**src/rtl/tc_ps_acp_tx.sv**
```systemverilog
// tc_ps_acp_tx
//   AXI3 write master for the PS ACP port (S_AXI_ACP_0 AW/W/B channels).
//   It accepts a command made of a start address and a count of 64-bit
//   words, then drains a valid/ready 64-bit data stream into coherent
//   memory. The words go out as INCR bursts of up to MAX_BURST beats, and
//   only one burst is outstanding at a time. No burst crosses a 4 KB
//   boundary.
//
// Ports
//   clk, rst                     clock, asynchronous active-high reset
//   cmd_valid/cmd_ready          command handshake (ready only while idle)
//   cmd_addr[31:0], cmd_len[15:0] start byte address (8-byte aligned by
//                                forcing bits[2:0] to 0), word count (0 = no-op)
//   din_valid/din_ready/din_data write-data stream
//   busy, done, err              status: in-flight, completion pulse,
//                                sticky write-error for the current command
//   S_AXI_ACP_0_aw*/w*/b*        AXI3 write-address, write-data and
//                                write-response channels
module tc_ps_acp_tx #(
  parameter int unsigned MAX_BURST = 16,
  parameter logic [2:0]  AXI_ID    = 3'd0,
  parameter logic [3:0]  ACP_CACHE = 4'hF,
  parameter logic [4:0]  ACP_USER  = 5'h01
) (
  input  logic        clk,
  input  logic        rst,
  input  logic        cmd_valid,
  output logic        cmd_ready,
  input  logic [31:0] cmd_addr,
  input  logic [15:0] cmd_len,
  input  logic        din_valid,
  output logic        din_ready,
  input  logic [63:0] din_data,
  output logic        busy,
  output logic        done,
  output logic        err,
  output logic [31:0] S_AXI_ACP_0_awaddr,
  output logic [1:0]  S_AXI_ACP_0_awburst,
  output logic [3:0]  S_AXI_ACP_0_awcache,
  output logic [2:0]  S_AXI_ACP_0_awid,
  output logic [3:0]  S_AXI_ACP_0_awlen,
  output logic [1:0]  S_AXI_ACP_0_awlock,
  output logic [2:0]  S_AXI_ACP_0_awprot,
  output logic [3:0]  S_AXI_ACP_0_awqos,
  output logic [2:0]  S_AXI_ACP_0_awsize,
  output logic [4:0]  S_AXI_ACP_0_awuser,
  output logic        S_AXI_ACP_0_awvalid,
  input  logic        S_AXI_ACP_0_awready,
  output logic [63:0] S_AXI_ACP_0_wdata,
  output logic [2:0]  S_AXI_ACP_0_wid,
  output logic        S_AXI_ACP_0_wlast,
  output logic [7:0]  S_AXI_ACP_0_wstrb,
  output logic        S_AXI_ACP_0_wvalid,
  input  logic        S_AXI_ACP_0_wready,
  input  logic [2:0]  S_AXI_ACP_0_bid,
  input  logic [1:0]  S_AXI_ACP_0_bresp,
  input  logic        S_AXI_ACP_0_bvalid,
  output logic        S_AXI_ACP_0_bready
);

  typedef enum logic [2:0] {
    ST_IDLE = 3'd0,
    ST_AW   = 3'd1,
    ST_W    = 3'd2,
    ST_B    = 3'd3,
    ST_DONE = 3'd4
  } state_t;

  state_t      state_r;
  logic [31:0] addr_r;
  logic [15:0] rem_r;
  logic [4:0]  beats_r;
  logic [3:0]  beat_cnt_r;
  logic [31:0] awaddr_r;
  logic [3:0]  awlen_r;
  logic        awvalid_r;
  logic        w_active_r;
  logic        wlast_r;
  logic        bready_r;
  logic        cmd_ready_r;
  logic        busy_r;
  logic        done_r;
  logic        err_r;

  logic [4:0]  cap_s;
  logic [12:0] room_s;
  logic [4:0]  beats_s;
  logic [15:0] rem_next_s;
  logic        unused_s;

  // bid is not checked (single ID) and the low address bits are forced to 0.
  assign unused_s = ^{S_AXI_ACP_0_bid, cmd_addr[2:0]};

  // Burst sizing: limited by the remaining words, MAX_BURST and the words left before the next 4 KB page.
  always_comb begin
    cap_s      = (rem_r > 16'(MAX_BURST)) ? 5'(MAX_BURST) : rem_r[4:0];
    room_s     = (13'h1000 - {1'b0, addr_r[11:0]}) >> 3;
    beats_s    = ({8'd0, cap_s} > room_s) ? room_s[4:0] : cap_s;
    rem_next_s = rem_r - {11'd0, beats_r};
  end

  // Command sequencing: AW issue, W beat counting, B collection and completion.
  always_ff @(posedge clk or posedge rst) begin
    if (rst) begin
      state_r     <= ST_IDLE;
      addr_r      <= 32'd0;
      rem_r       <= 16'd0;
      beats_r     <= 5'd0;
      beat_cnt_r  <= 4'd0;
      awaddr_r    <= 32'd0;
      awlen_r     <= 4'd0;
      awvalid_r   <= 1'b0;
      w_active_r  <= 1'b0;
      wlast_r     <= 1'b0;
      bready_r    <= 1'b0;
      cmd_ready_r <= 1'b1;
      busy_r      <= 1'b0;
      done_r      <= 1'b0;
      err_r       <= 1'b0;
    end else begin
      done_r <= 1'b0;
      case (state_r)
        ST_IDLE: begin
          if (cmd_valid && cmd_ready_r) begin
            addr_r      <= {cmd_addr[31:3], 3'b000};
            rem_r       <= cmd_len;
            err_r       <= 1'b0;
            busy_r      <= 1'b1;
            cmd_ready_r <= 1'b0;
            state_r     <= (cmd_len == 16'd0) ? ST_DONE : ST_AW;
          end else begin
            state_r <= ST_IDLE;
          end
        end
        ST_AW: begin
          // First AW cycle loads the burst; awvalid then holds until accepted.
          if (!awvalid_r) begin
            awaddr_r  <= addr_r;
            awlen_r   <= beats_s[3:0] - 4'd1;
            beats_r   <= beats_s;
            awvalid_r <= 1'b1;
          end else if (S_AXI_ACP_0_awready) begin
            awvalid_r  <= 1'b0;
            beat_cnt_r <= 4'd0;
            wlast_r    <= (awlen_r == 4'd0);
            w_active_r <= 1'b1;
            state_r    <= ST_W;
          end else begin
            awvalid_r <= 1'b1;
          end
        end
        ST_W: begin
          if (din_valid && S_AXI_ACP_0_wready) begin
            if (wlast_r) begin
              wlast_r    <= 1'b0;
              w_active_r <= 1'b0;
              bready_r   <= 1'b1;
              state_r    <= ST_B;
            end else begin
              beat_cnt_r <= beat_cnt_r + 4'd1;
              wlast_r    <= ((beat_cnt_r + 4'd1) == awlen_r);
            end
          end else begin
            state_r <= ST_W;
          end
        end
        ST_B: begin
          if (S_AXI_ACP_0_bvalid) begin
            bready_r <= 1'b0;
            err_r    <= err_r | (S_AXI_ACP_0_bresp != 2'b00);
            addr_r   <= addr_r + {24'd0, beats_r, 3'b000};
            rem_r    <= rem_next_s;
            state_r  <= (rem_next_s == 16'd0) ? ST_DONE : ST_AW;
          end else begin
            state_r <= ST_B;
          end
        end
        ST_DONE: begin
          done_r      <= 1'b1;
          busy_r      <= 1'b0;
          cmd_ready_r <= 1'b1;
          state_r     <= ST_IDLE;
        end
        default: begin
          state_r     <= ST_IDLE;
          awvalid_r   <= 1'b0;
          w_active_r  <= 1'b0;
          wlast_r     <= 1'b0;
          bready_r    <= 1'b0;
          busy_r      <= 1'b0;
          cmd_ready_r <= 1'b1;
        end
      endcase
    end
  end

  assign cmd_ready = cmd_ready_r;
  assign busy      = busy_r;
  assign done      = done_r;
  assign err       = err_r;

  assign S_AXI_ACP_0_awaddr  = awaddr_r;
  assign S_AXI_ACP_0_awburst = 2'b01;
  assign S_AXI_ACP_0_awcache = ACP_CACHE;
  assign S_AXI_ACP_0_awid    = AXI_ID;
  assign S_AXI_ACP_0_awlen   = awlen_r;
  assign S_AXI_ACP_0_awlock  = 2'b00;
  assign S_AXI_ACP_0_awprot  = 3'b000;
  assign S_AXI_ACP_0_awqos   = 4'b0000;
  assign S_AXI_ACP_0_awsize  = 3'b011;
  assign S_AXI_ACP_0_awuser  = ACP_USER;
  assign S_AXI_ACP_0_awvalid = awvalid_r;

  // The data path is a pass-through so that the stream adds no latency; the gate is a register.
  assign S_AXI_ACP_0_wdata  = din_data;
  assign S_AXI_ACP_0_wid    = AXI_ID;
  assign S_AXI_ACP_0_wlast  = wlast_r;
  assign S_AXI_ACP_0_wstrb  = 8'hFF;
  assign S_AXI_ACP_0_wvalid = w_active_r & din_valid;
  assign din_ready          = w_active_r & S_AXI_ACP_0_wready;

  assign S_AXI_ACP_0_bready = bready_r;

endmodule
```
**config.mk**
```make
export PLATFORM = asap7
export DESIGN_NAME = tc_ps_acp_tx
export DESIGN_NICKNAME = d
export VERILOG_FILES = /design/src/rtl/tc_ps_acp_tx.sv
export SDC_FILE = /design/constraint.sdc
export NUM_CORES = 1
export LEC_CHECK = 0
export ABC_AREA = 1
export BUFFER_PORTS_ARGS = -buffer_cell BUFx3_ASAP7_75t_R
export CORE_MARGIN = 1.5
export CORE_UTILIZATION = 23
export CORNER = BC
export DETAILED_ROUTE_END_ITERATION = 10
export GPL_TIMING_DRIVEN = 0
export PLACE_DENSITY = 0.45
export RECOVER_POWER = 25
export SLEW_MARGIN = 20
export SYNTH_ARGS = -nofsm -noshare
export SYNTH_HDL_FRONTEND = slang
export SYNTH_SLANG_ARGS = --single-unit
```
**constraint.sdc**
```tcl
# times in ps, capacitances in fF
create_clock -name clk -period 360 [get_ports clk]
set_input_delay 36 -clock clk [delete_from_list [all_inputs] [get_ports clk]]
set_output_delay 36 -clock clk [all_outputs]
set_load 0.5 [all_outputs]
```
==> results of run 1 <==
==> worst min path at each step <==
| stage | start | to | slack (ps) | cells after the start |
|---|---|---|---|---|
| 2_1_floorplan | addr_r[11] | addr_r[11] | 37 | 1 |
| 3_3_place_gp | addr_r[11] | addr_r[11] | 39 | 1 |
| 3_5_place_dp | addr_r[11] | addr_r[11] | 39 | 1 |
| 4_1_cts | cmd_addr[13] | addr_r[13] | 2 | 3 |
| 5_1_grt | cmd_addr[27] | addr_r[27] | 0.5 | 3 |
| 6_report | cmd_addr[13] | addr_r[13] | 5 | 3 |
==> cell families after synthesis <==
family / Yosys count / share of synthesized area
compound gates: 210 / 0.212
fa+ha+maj: 5 / 0.00910
simple gates: 228 / 0.225
flops: 98 / 0.357
buf+inv: 268 / 0.151
other cells: 2 / 0.000840
xor+xnor: 29 / 0.0447
==> layout by cell type (no fill, tap or decap), drive strengths merged, types with 22 or more instances in the layout <==
| cell | n |
|---|---|
| AND3 | 46 |
| AO21 | 86 |
| AOI21 | 25 |
| DFFASRHQN | 98 |
| AND2 | 22 |
| XOR2 | 24 |
| NAND2 | 67 |
| INV | 141 |
| NOR2 | 55 |
| TIEHI | 114 |
| OAI21 | 22 |
| BUF | 330 |
| OA21 | 35 |
| TIELO | 24 |
==> power groups by stage <==
stage / clock network (W) / logic (W) / registers [W]
after floorplan: 0 / 0.00138 / 0.000788
after global placement: 0 / 0.00170 / 0.000807
after global routing: 0.000276 / 0.00182 / 0.000797
after CTS: 0.000265 / 0.00174 / 0.000783
after detailed placement: 0 / 0.00171 / 0.000801
final: 0.000258 / 0.00172 / 0.000785
==> per-layer routing <==
metal  part of all wire  GRT usage
M7                    0          0
M6                    0          0
M5                0.056     0.0238
M4                0.080     0.0202
M3                 0.47      0.126
M2                 0.40      0.143
==> sequential cells by signal, summed over array words and instances, names as in the netlist <==
name	cells
cmd_ready	1
beat_cnt_r	4
S_AXI_ACP_0_awlen	4
rem_r	16
done	1
S_AXI_ACP_0_awvalid	1
w_active_r	1
addr_r	29
busy	1
S_AXI_ACP_0_awaddr	29
err	1
S_AXI_ACP_0_bready	1
beats_r	5
state_r	3
S_AXI_ACP_0_wlast	1
==> worst max-delay path, stage by stage (launching register included) <==
cell,delay [ps]
DFFASRHQNx1,52
NOR2x2,15
FAx1,24
AO22x1,22
OAI22x1,13
FAx1,24
NOR2x1,16
AND3x1,17
AND2x2,19
NAND2x2,11
NOR2x2,14
NAND2x2,12
OR2x2,20
NOR2x2,23
XOR2x2,30
NAND2x1,7
AO22x1,17
==> cell type report <==
type / count / share of cell area
tie: 138 / 0.0453
sequential: 98 / 0.279
clock inverter: 4 / 0.00438
multi-input combinational: 472 / 0.388
buffer: 129 / 0.0707
inverter: 138 / 0.0462
tap: 156 / 0.0342
timing repair buffer: 189 / 0.122
clock buffer: 12 / 0.0105
==> stage by stage <==
step / power [W] / setup TNS [ps] / cell area [µm²]
4_1_cts: 0.00279 / 0 / 133
3_5_place_dp: 0.00251 / -258 / 129
2_1_floorplan: 0.00217 / -6.35 / 110
3_3_place_gp: 0.00251 / -313 / 129
6_report: 0.00276 / 0 / 133
5_1_grt: 0.00289 / -4.21 / 133
==> what timing repair did <==
| item | CTS | global route |
|---|---|---|
| pin swaps | 4 | 5 |
| hold endpoints to repair | 44 | 1 |
| setup buffers | 7 | 5 |
| hold buffers | 15 | 1 |
| resized for setup | 3 | 3 |
| endpoints found under the setup margin | 10 | 9 |
==> run summary, run 1 <==
Hold Crit Class = in2reg
DPL Wire Length = 2.57 mm
Total number of vias = 8382
Storage element area = 37.1 µm²
Status = finished clean
Finished Core Util = 0.298
Placed insts = 1293
Startpoint Class = register
M3 routed WL = 1.49 mm
Final setup viols = 0
WL per Instance = 2.38 µm
Rel. slew slack = 0.340
Ports = 270
Crit share post-route = 0.983
Initial DRC count = 171
Largest area contributor in the netlist = DFFASRHQNx1
Most frequent cell after synthesis = INVx1
Share of power burned in the clock network = 0.093
Critical Path AT = 392 ps
Max FO, Critical Path = 8
Max-slew violations = 0
Synth cell count leaders = INVx1 (133), BUFx2 (128), DFFASRHQNx1 (98), AO21x1 (86), NAND2x1 (50)
Grt total ovfl = 0
Seq/Total Area, Yosys = 0.357
Yosys reg bits = 98
R2R cell count = 16
Setup crit end kind = register
CTS tree = built
Core area = 447 µm²
Worst clock skew = 5.35 ps
Final Hold Viols = 0
Worst endpoint required time = 398 ps
Worst vdd ir = 4.20 mV
Syn Area/Cell = 0.124 µm²
Global-route wire length before repair = 4.65 mm
Die ar. = 589 µm²
M2 WL = 1.26 mm
Root buf cell = BUFx4
R2R setup slack = 6 ps
CTS H-tree lvls = 3
Area occupied by multi-input gates = 51.7 µm²
Internal = 0.00153 W
Site Rows = 78
ANT cells = 0
Crit Path Category = reg2reg
Synth top area share = 0.357
CTS buffer count = 9
Synth Flop Type = DFFASRHQNx1
Setup crit start = beats_r[0]
FILL cells = 2205
PwrDens = 20800 mW/mm²
Largest net degree at the start of global routing = 38
Clock transition at path regs = 26 ps
Max Cap Viol = 0
DRT Wirelength = 3.18 mm
Initial Util = 0.233
YS warnings = 1
Mapped Area = 104 µm²
Sw power = 0.00123 W
Clk sinks = 98
Die width = 24.3 µm
Vias in the first global route = 7840
Actual slew at the worst max-slew pin = 211 ps
Die height = 24.3 µm
RD Place Congestion = 0.548
Top post-synthesis cells by area = DFFASRHQNx1 (36%), BUFx2 (9.0%), AO21x1 (7.2%)
DRT Pass-1 Iters = 4
Nets@finish = 1303
Worst-Skew Late Latency = 53 ps
Switching Share = 0.445
Worst slack, placed = -30.4 ps
# port buffers = 159
Fmax = 2.82 GHz
DRC viols = 0
Worst setup margin = 6.00 ps
Area delta synth->final = 27.9%
Syn Inst Count = 840
Setup repair after global routing missed its margin = yes
Sequential share of power = 0.284
Worst setup endpoint = addr_r[23]
Combinational Power Share = 0.623
Post-synth ARST share = 1.00
Global Route Usage Sum = 0.0638
Longest Clk Path Bufs = 2
Routed wl M4 = 255 µm
Reg-to-reg endpoint = addr_r[23]
P_leak = 73.3 nW
Fin cells = 1336
Reg-to-Reg Start = beats_r[0]
Fin crit period = 354 ps
Vias/cell = 6.27
Yosys cell types = 41
Share of layout cells above drive strength 1 = 0.397
Post-route ant nets = 0
Hold Slack = 4.67 ps
(Power assumes the default switching activity.)
==> inputs of run 2 (changes only) <==
--- a/config.mk
+++ b/config.mk
@@ -12,6 +12,7 @@
 export CORNER = BC
 export DETAILED_ROUTE_END_ITERATION = 10
 export GPL_TIMING_DRIVEN = 0
+export HOLD_SLACK_MARGIN = 8.0
 export PLACE_DENSITY = 0.45
 export RECOVER_POWER = 25
 export SLEW_MARGIN = 20
==> run 2 against run 1 <==
- sequential power hardly changed
- count of clock-buffer cells in the layout is the same
- combinational power about the same
- critical path type unchanged
- register-to-register slack hardly changed
- sequential share of layout area down 0.61 points
- fmax down 0.34%
- hold slack better by 7.0 ps
- highest routed layer unchanged
- clock power hardly changed
==> run summary, run 2 (same netlist as run 1, synthesis figures left out) <==
Most common cell after layout, fill and taps aside = BUFx2
Worst-Skew Late Latency = 53 ps
Worst setup endpoint = addr_r[29]
FILL cells = 2225
Highest cell delay on the worst timing path = 53 ps
Power Total = 0.00277 W
Design area = 136 µm²
Clock transition at path regs = 25 ps
Longest Clk Path Bufs = 2
R2R setup slack = 5 ps
Initial Util = 0.233
PwrDens = 20400 mW/mm²
DRC viols = 0
RD Place Congestion = 0.548
Setup crit start = addr_r[3]
Hold Crit Class = in2reg
Global-route wire length before repair = 4.70 mm
Die width = 24.3 µm
DRT Wirelength = 3.20 mm
CTS buffer count = 9
Core area = 447 µm²
Vias in the first global route = 8059
Worst-path cell chain = NOR2x2, FAx1, AO22x1, OAI22x1, FAx1, NOR2x1, AND3x1, AND2x2, NAND2x2, NOR2x2, NAND2x2, OR2x2, NOR2x2, BUFx6f, NAND2x2, NAND2x1, AO21x1, AO21x1
DRT Pass-1 Iters = 4
Total number of vias = 8656
Final Hold Viols = 0
Hold path depth = 3
ANT cells = 0
Worst vdd ir = 4.17 mV
Die ar. = 589 µm²
Area delta synth->final = 30.8%
Post-route ant nets = 0
Clk sinks = 98
Setup crit end kind = register
Actual slew at the worst max-slew pin = 209 ps
Fin crit period = 355 ps
Global Route Usage Sum = 0.0642
DPL Wire Length = 2.57 mm
Final setup viols = 0
Fmax = 2.82 GHz
CTS tree = built
Storage element area = 37.1 µm²
# port buffers = 159
Worst endpoint required time = 402 ps
Crit Path Category = reg2reg
Root buf cell = BUFx4
Ports = 270
Status = finished clean
Max Cap Viol = 0
Max stage delay cell, worst path = DFFASRHQNx1
Reg-to-reg endpoint = addr_r[29]
Share of layout cells above drive strength 1 = 0.416
Largest net degree at the start of global routing = 38
Critical Path AT = 397 ps
Vias/cell = 6.29
Cell area after placement = 129 µm²
Finished Core Util = 0.305
Max FO, Critical Path = 8
P_leak = 75.3 nW
Die height = 24.3 µm
Area occupied by multi-input gates = 51.6 µm²
Worst clock skew = 5.53 ps
Reg-to-Reg Start = addr_r[3]
WL per Instance = 2.32 µm
Nets@finish = 1343
Site Rows = 78
Commonest non-fill, non-tap cells in the layout = BUFx2 (186), BUFx3 (171), INVx1 (131)
Setup repair after global routing missed its margin = yes
Rel. slew slack = 0.346
CTS H-tree lvls = 3
Max-slew violations = 0
Initial DRC count = 176
Startpoint Class = register
R2R cell count = 18
Crit share post-route = 0.987
Grt total ovfl = 0
==> run 2: changes by cell type in the layout (fill, tap and decap cells not counted) <==
cell     previous run  this run
NAND2x2            23        22
NAND2x1            44        45
BUFx6f              0         2
BUFx2             148       186
==> run 2: worst min-delay path by stage <==
stage	startpoint	slack, ps	end
after global placement	addr_r[11]	39	addr_r[11]
after detailed placement	addr_r[11]	39	addr_r[11]
after floorplan	addr_r[11]	37	addr_r[11]
after CTS	cmd_len[7]	8	rem_r[7]
after global routing	cmd_len[7]	8	rem_r[7]
final	cmd_len[7]	12	rem_r[7]
==> run 2: cell type report <==
class,count,area share
tie cells,138,0.0443
repair buffers,229,0.142
multi-input cells,472,0.379
well taps,156,0.0334
clock inverters,4,0.00428
clock buffers,12,0.0103
flip-flops and latches,98,0.273
inverters,138,0.0452
plain buffers,129,0.0692
==> run 2: power by group <==
| part | internal, W | total, W | switching [W] |
|---|---|---|---|
| Sequential | 0.000637 | 0.000785 | 0.000148 |
| Clock | 0.000103 | 0.000259 | 0.000156 |
| Combinational | 0.000802 | 0.00173 | 0.000928 |
| Total | 0.00154 | 0.00277 | 0.00123 |
==> run 2: layer usage <==
metal	vias to the layer above	track usage	wire length, µm
M7	-	0	0
M6	0	0	0
M5	0	0.0242	181
M4	188	0.0191	258
M3	495	0.127	1500
M2	4736	0.143	1260
M1	3237	-	-
==> run 2: critical path, delay by kind of cell, from the launching register on <==
| kind | cells | cell delay, ps |
|---|---|---|
| simple gates | 11 | 158 |
| fa+ha+maj | 2 | 40 |
| flops | 1 | 53 |
| compound gates | 4 | 69 |
| buf+inv | 1 | 19 |
==> run 2: repair_timing <==
item                       CTS  global route
setup endpoints to repair   10             9
setup buffers                7             7
pin swaps                    4            12
hold endpoints to repair    72             0
resized for setup            3             2
hold buffers                54             0
==> run 2: stage by stage <==
stage / TNS [ps] / hold WS [ps] / worst slack [ps] / std cells
final: 0 / 11.6 / 4.78 / 1376
after global routing: -21.7 / 8.49 / -7.68 / 1376
after CTS: 0 / 8.02 / 2.83 / 1370
after detailed placement: -258 / 38.8 / -30.4 / 1293
after global placement: -313 / 38.7 / -50.2 / 1291
after floorplan: -6.35 / 37.2 / -1.75 / 976
==> inputs of run 3 (changes only) <==
--- a/config.mk
+++ b/config.mk
@@ -5,7 +5,7 @@
 export SDC_FILE = /design/constraint.sdc
 export NUM_CORES = 1
 export LEC_CHECK = 0
-export ABC_AREA = 1
+export ABC_AREA = 0
 export BUFFER_PORTS_ARGS = -buffer_cell BUFx3_ASAP7_75t_R
 export CORE_MARGIN = 1.5
 export CORE_UTILIZATION = 23
@@ -13,8 +13,9 @@
 export DETAILED_ROUTE_END_ITERATION = 10
 export GPL_TIMING_DRIVEN = 0
 export HOLD_SLACK_MARGIN = 8.0
-export PLACE_DENSITY = 0.45
+export PLACE_DENSITY = 0.46
 export RECOVER_POWER = 25
+export SKIP_LAST_GASP = 1
 export SLEW_MARGIN = 20
 export SYNTH_ARGS = -nofsm -noshare
 export SYNTH_HDL_FRONTEND = slang
==> run 3 against run 2 <==
- the flow now finishes with violations (negative setup slack)
- wire length fell by 4.2%
- synthesized area down 5.8%
- synthesized cell count decreased by 9.5%
- critical path type unchanged
- critical endpoint is now addr_r[31]
==> run summary, run 3 <==
Status = finished, violations left
Yosys reg bits = 98
Startpoint Class = register
Crit share post-route = 1.18
Most frequent cell after synthesis = BUFx2
Simple-gate share of the synthesized area = 0.171
Most common cell after layout, fill and taps aside = BUFx2
Fin cells = 1303
Worst-Skew Late Latency = 52 ps
Root buf cell = BUFx4
DRC viols = 0
Max-slew violations = 0
Fmax = 2.35 GHz
Setup crit start = addr_r[3]
Syn Area/Cell = 0.129 µm²
Reg-to-Reg Start = addr_r[3]
Critical Path AT = 475 ps
Ports = 270
Post-synthesis adder-cell area fraction = 0.0137
Clock transition at path regs = 24 ps
CTS H-tree lvls = 3
Post-synthesis compound-gate area fraction = 0.254
P_leak = 73.5 nW
Max FO, Critical Path = 5
Area delta synth->final = 33.0%
Worst vdd ir = 4.28 mV
Actual slew at the worst max-slew pin = 154 ps
Die width = 23.6 µm
DRT Wirelength = 3.06 mm
YS warnings = 1
Largest area contributor in the netlist = DFFASRHQNx1
Worst setup margin = -65.9 ps
Global-route wire length before repair = 4.50 mm
Max stage delay cell, worst path = DFFASRHQNx1
PwrDens = 21300 mW/mm²
Synth cell count leaders = BUFx2 (143), DFFASRHQNx1 (98), INVx1 (77), OA21x2 (67), AO21x1 (63)
Worst clock skew = 4.67 ps
Hold path startpoint = cmd_len[6]
Highest cell delay on the worst timing path = 45 ps
Die height = 23.6 µm
Failing checks = negative setup slack
Total number of vias = 8346
Worst endpoint required time = 409 ps
Share of layout cells above drive strength 1 = 0.480
Yosys cell types = 37
Grt total ovfl = 0
Worst slack, placed = -109 ps
Initial DRC count = 156
Hold path depth = 3
Core area = 423 µm²
Main combinational cell family by area after synthesis = compound AO/OA/AOI/OAI gates
Commonest non-fill, non-tap cells in the layout = BUFx2 (211), BUFx3 (170), TIEHIx1 (114)
R2R cell count = 16
Top post-synthesis cells by area = DFFASRHQNx1 (38%), BUFx2 (11%), OA21x2 (7.0%)
RD Place Congestion = 0.555
Final setup viols = 6
Post-route ant nets = 0
DPL Wire Length = 2.42 mm
WL per Instance = 2.35 µm
Fin crit period = 426 ps
Syn Inst Count = 760
CTS tree = built
Setup repair after global routing missed its margin = yes
Synth Flop Type = DFFASRHQNx1
Longest Clk Path Bufs = 2
Largest net degree at the start of global routing = 44
Mapped Area = 98.0 µm²
Most common cell on crit path = OR3x1
Final Hold Viols = 0
Placed insts = 1209
Rel. slew slack = 0.518
Post-synth ARST share = 1.00
Xor/xnor cell area share of the yosys netlist = 0.0393
Die ar. = 559 µm²
Hold Crit Class = in2reg
Initial Util = 0.232
Site Rows = 76
DRT Pass-1 Iters = 4
Crit Path Category = reg2reg
Worst-path cell chain = BUFx6f, NOR2x2, FAx1, MAJx2, MAJx2, INVx2, FAx1, OR3x1, OR5x2, OR5x1, OR3x1, OR3x1, OR3x2, OR3x1, OA21x2, OA22x2
Vias/cell = 6.41
Nets@finish = 1274
Global Route Usage Sum = 0.0644
FILL cells = 2150
Max Cap Viol = 0
Clk sinks = 98
Vias in the first global route = 7754
CTS buffer count = 9
Seq/Total Area, Yosys = 0.379
Synth top area share = 0.379
Setup crit end kind = register
ANT cells = 0
# port buffers = 159
==> run 3: cell types whose count changed after synthesis, moves of 23 or more <==
cell / delta
AND3x1: -23
INVx1: -56
AO21x1: -23
OA21x2: +32
NOR2x1: -37
OR3x1: +25
==> run 3: kinds of logic after synthesis <==
family          count (synthesis)
flops                          98
simple gates                  183
other cells                     2
compound gates                224
buf+inv                       221
xor+xnor                       24
fa+ha+maj                       8
==> run 3: cell type report <==
class / count / area, µm² / share of cell area
Clock buffer: 12 / 1.40 / 0.0107
Timing Repair Buffer: 239 / 19.9 / 0.153
Tap cell: 152 / 4.43 / 0.0340
Clock inverter: 4 / 0.394 / 0.00302
Inverter: 77 / 3.46 / 0.0265
Buffer: 144 / 10.7 / 0.0822
Sequential cell: 98 / 37.1 / 0.285
Tie cell: 138 / 6.04 / 0.0463
Multi-Input combinational cell: 439 / 46.9 / 0.360
==> run 3: path summary, 6_finish.rpt <==
kind	slack, ps	endpoint
worst max-delay path	-66	addr_r[31]
worst min-delay path	11	rem_r[6]
worst max register to register	-66	addr_r[31]
worst min register to register	38	cmd_ready
max in group asynchronous	183	cmd_ready
min in group asynchronous	42	S_AXI_ACP_0_awaddr[31]
==> run 3: critical path: cells and delay by family (launching register included) <==
kind	cells	cell delay, ps
flip-flops	1	45
AND/OR/NAND/NOR	8	225
buffers and inverters	2	23
adder cells (fa/ha/maj)	4	91
AO/OA/AOI/OAI	2	35
==> run 3: per-layer routing <==
layer / up-vias / wire [µm] / global-route usage / share of wire
M7: - / 0 / 0 / 0
M6: 0 / 0 / 0 / 0
M5: 0 / 152 / 0.0219 / 0.050
M4: 168 / 246 / 0.0202 / 0.080
M3: 475 / 1400 / 0.124 / 0.46
M2: 4592 / 1260 / 0.149 / 0.41
M1: 3111 / - / - / -
==> run 3: through the flow <==
step / total power (W) / hold WS (ps) / cell area [µm²] / utilization / setup TNS, ps
5_1_grt: 0.00289 / 8.17 / 130 / 0.308 / -287
2_1_floorplan: 0.00215 / 36.1 / 104 / - / -255
3_3_place_gp: 0.00249 / 38.2 / 122 / 0.289 / -504
6_report: 0.00278 / 11.2 / 130 / 0.308 / -253
3_5_place_dp: 0.00250 / 38.7 / 123 / 0.291 / -476
4_1_cts: 0.00279 / 8.07 / 131 / 0.309 / -232
==> run 3: power by group <==
part	switching (W)	internal [W]
clock	0.000157	0.000104
sequential	0.000170	0.000672
combinational	0.000819	0.000860
total	0.00115	0.00164
==> run 3: repair_timing <==
| action | in CTS | in global routing |
|---|---|---|
| pin swaps | 10 | 5 |
| hold endpoints to repair | 61 | 1 |
| hold buffers | 65 | 1 |
| setup endpoints to repair | 10 | 7 |
| resized for setup | 7 | 0 |
| setup buffers | 9 | 3 |
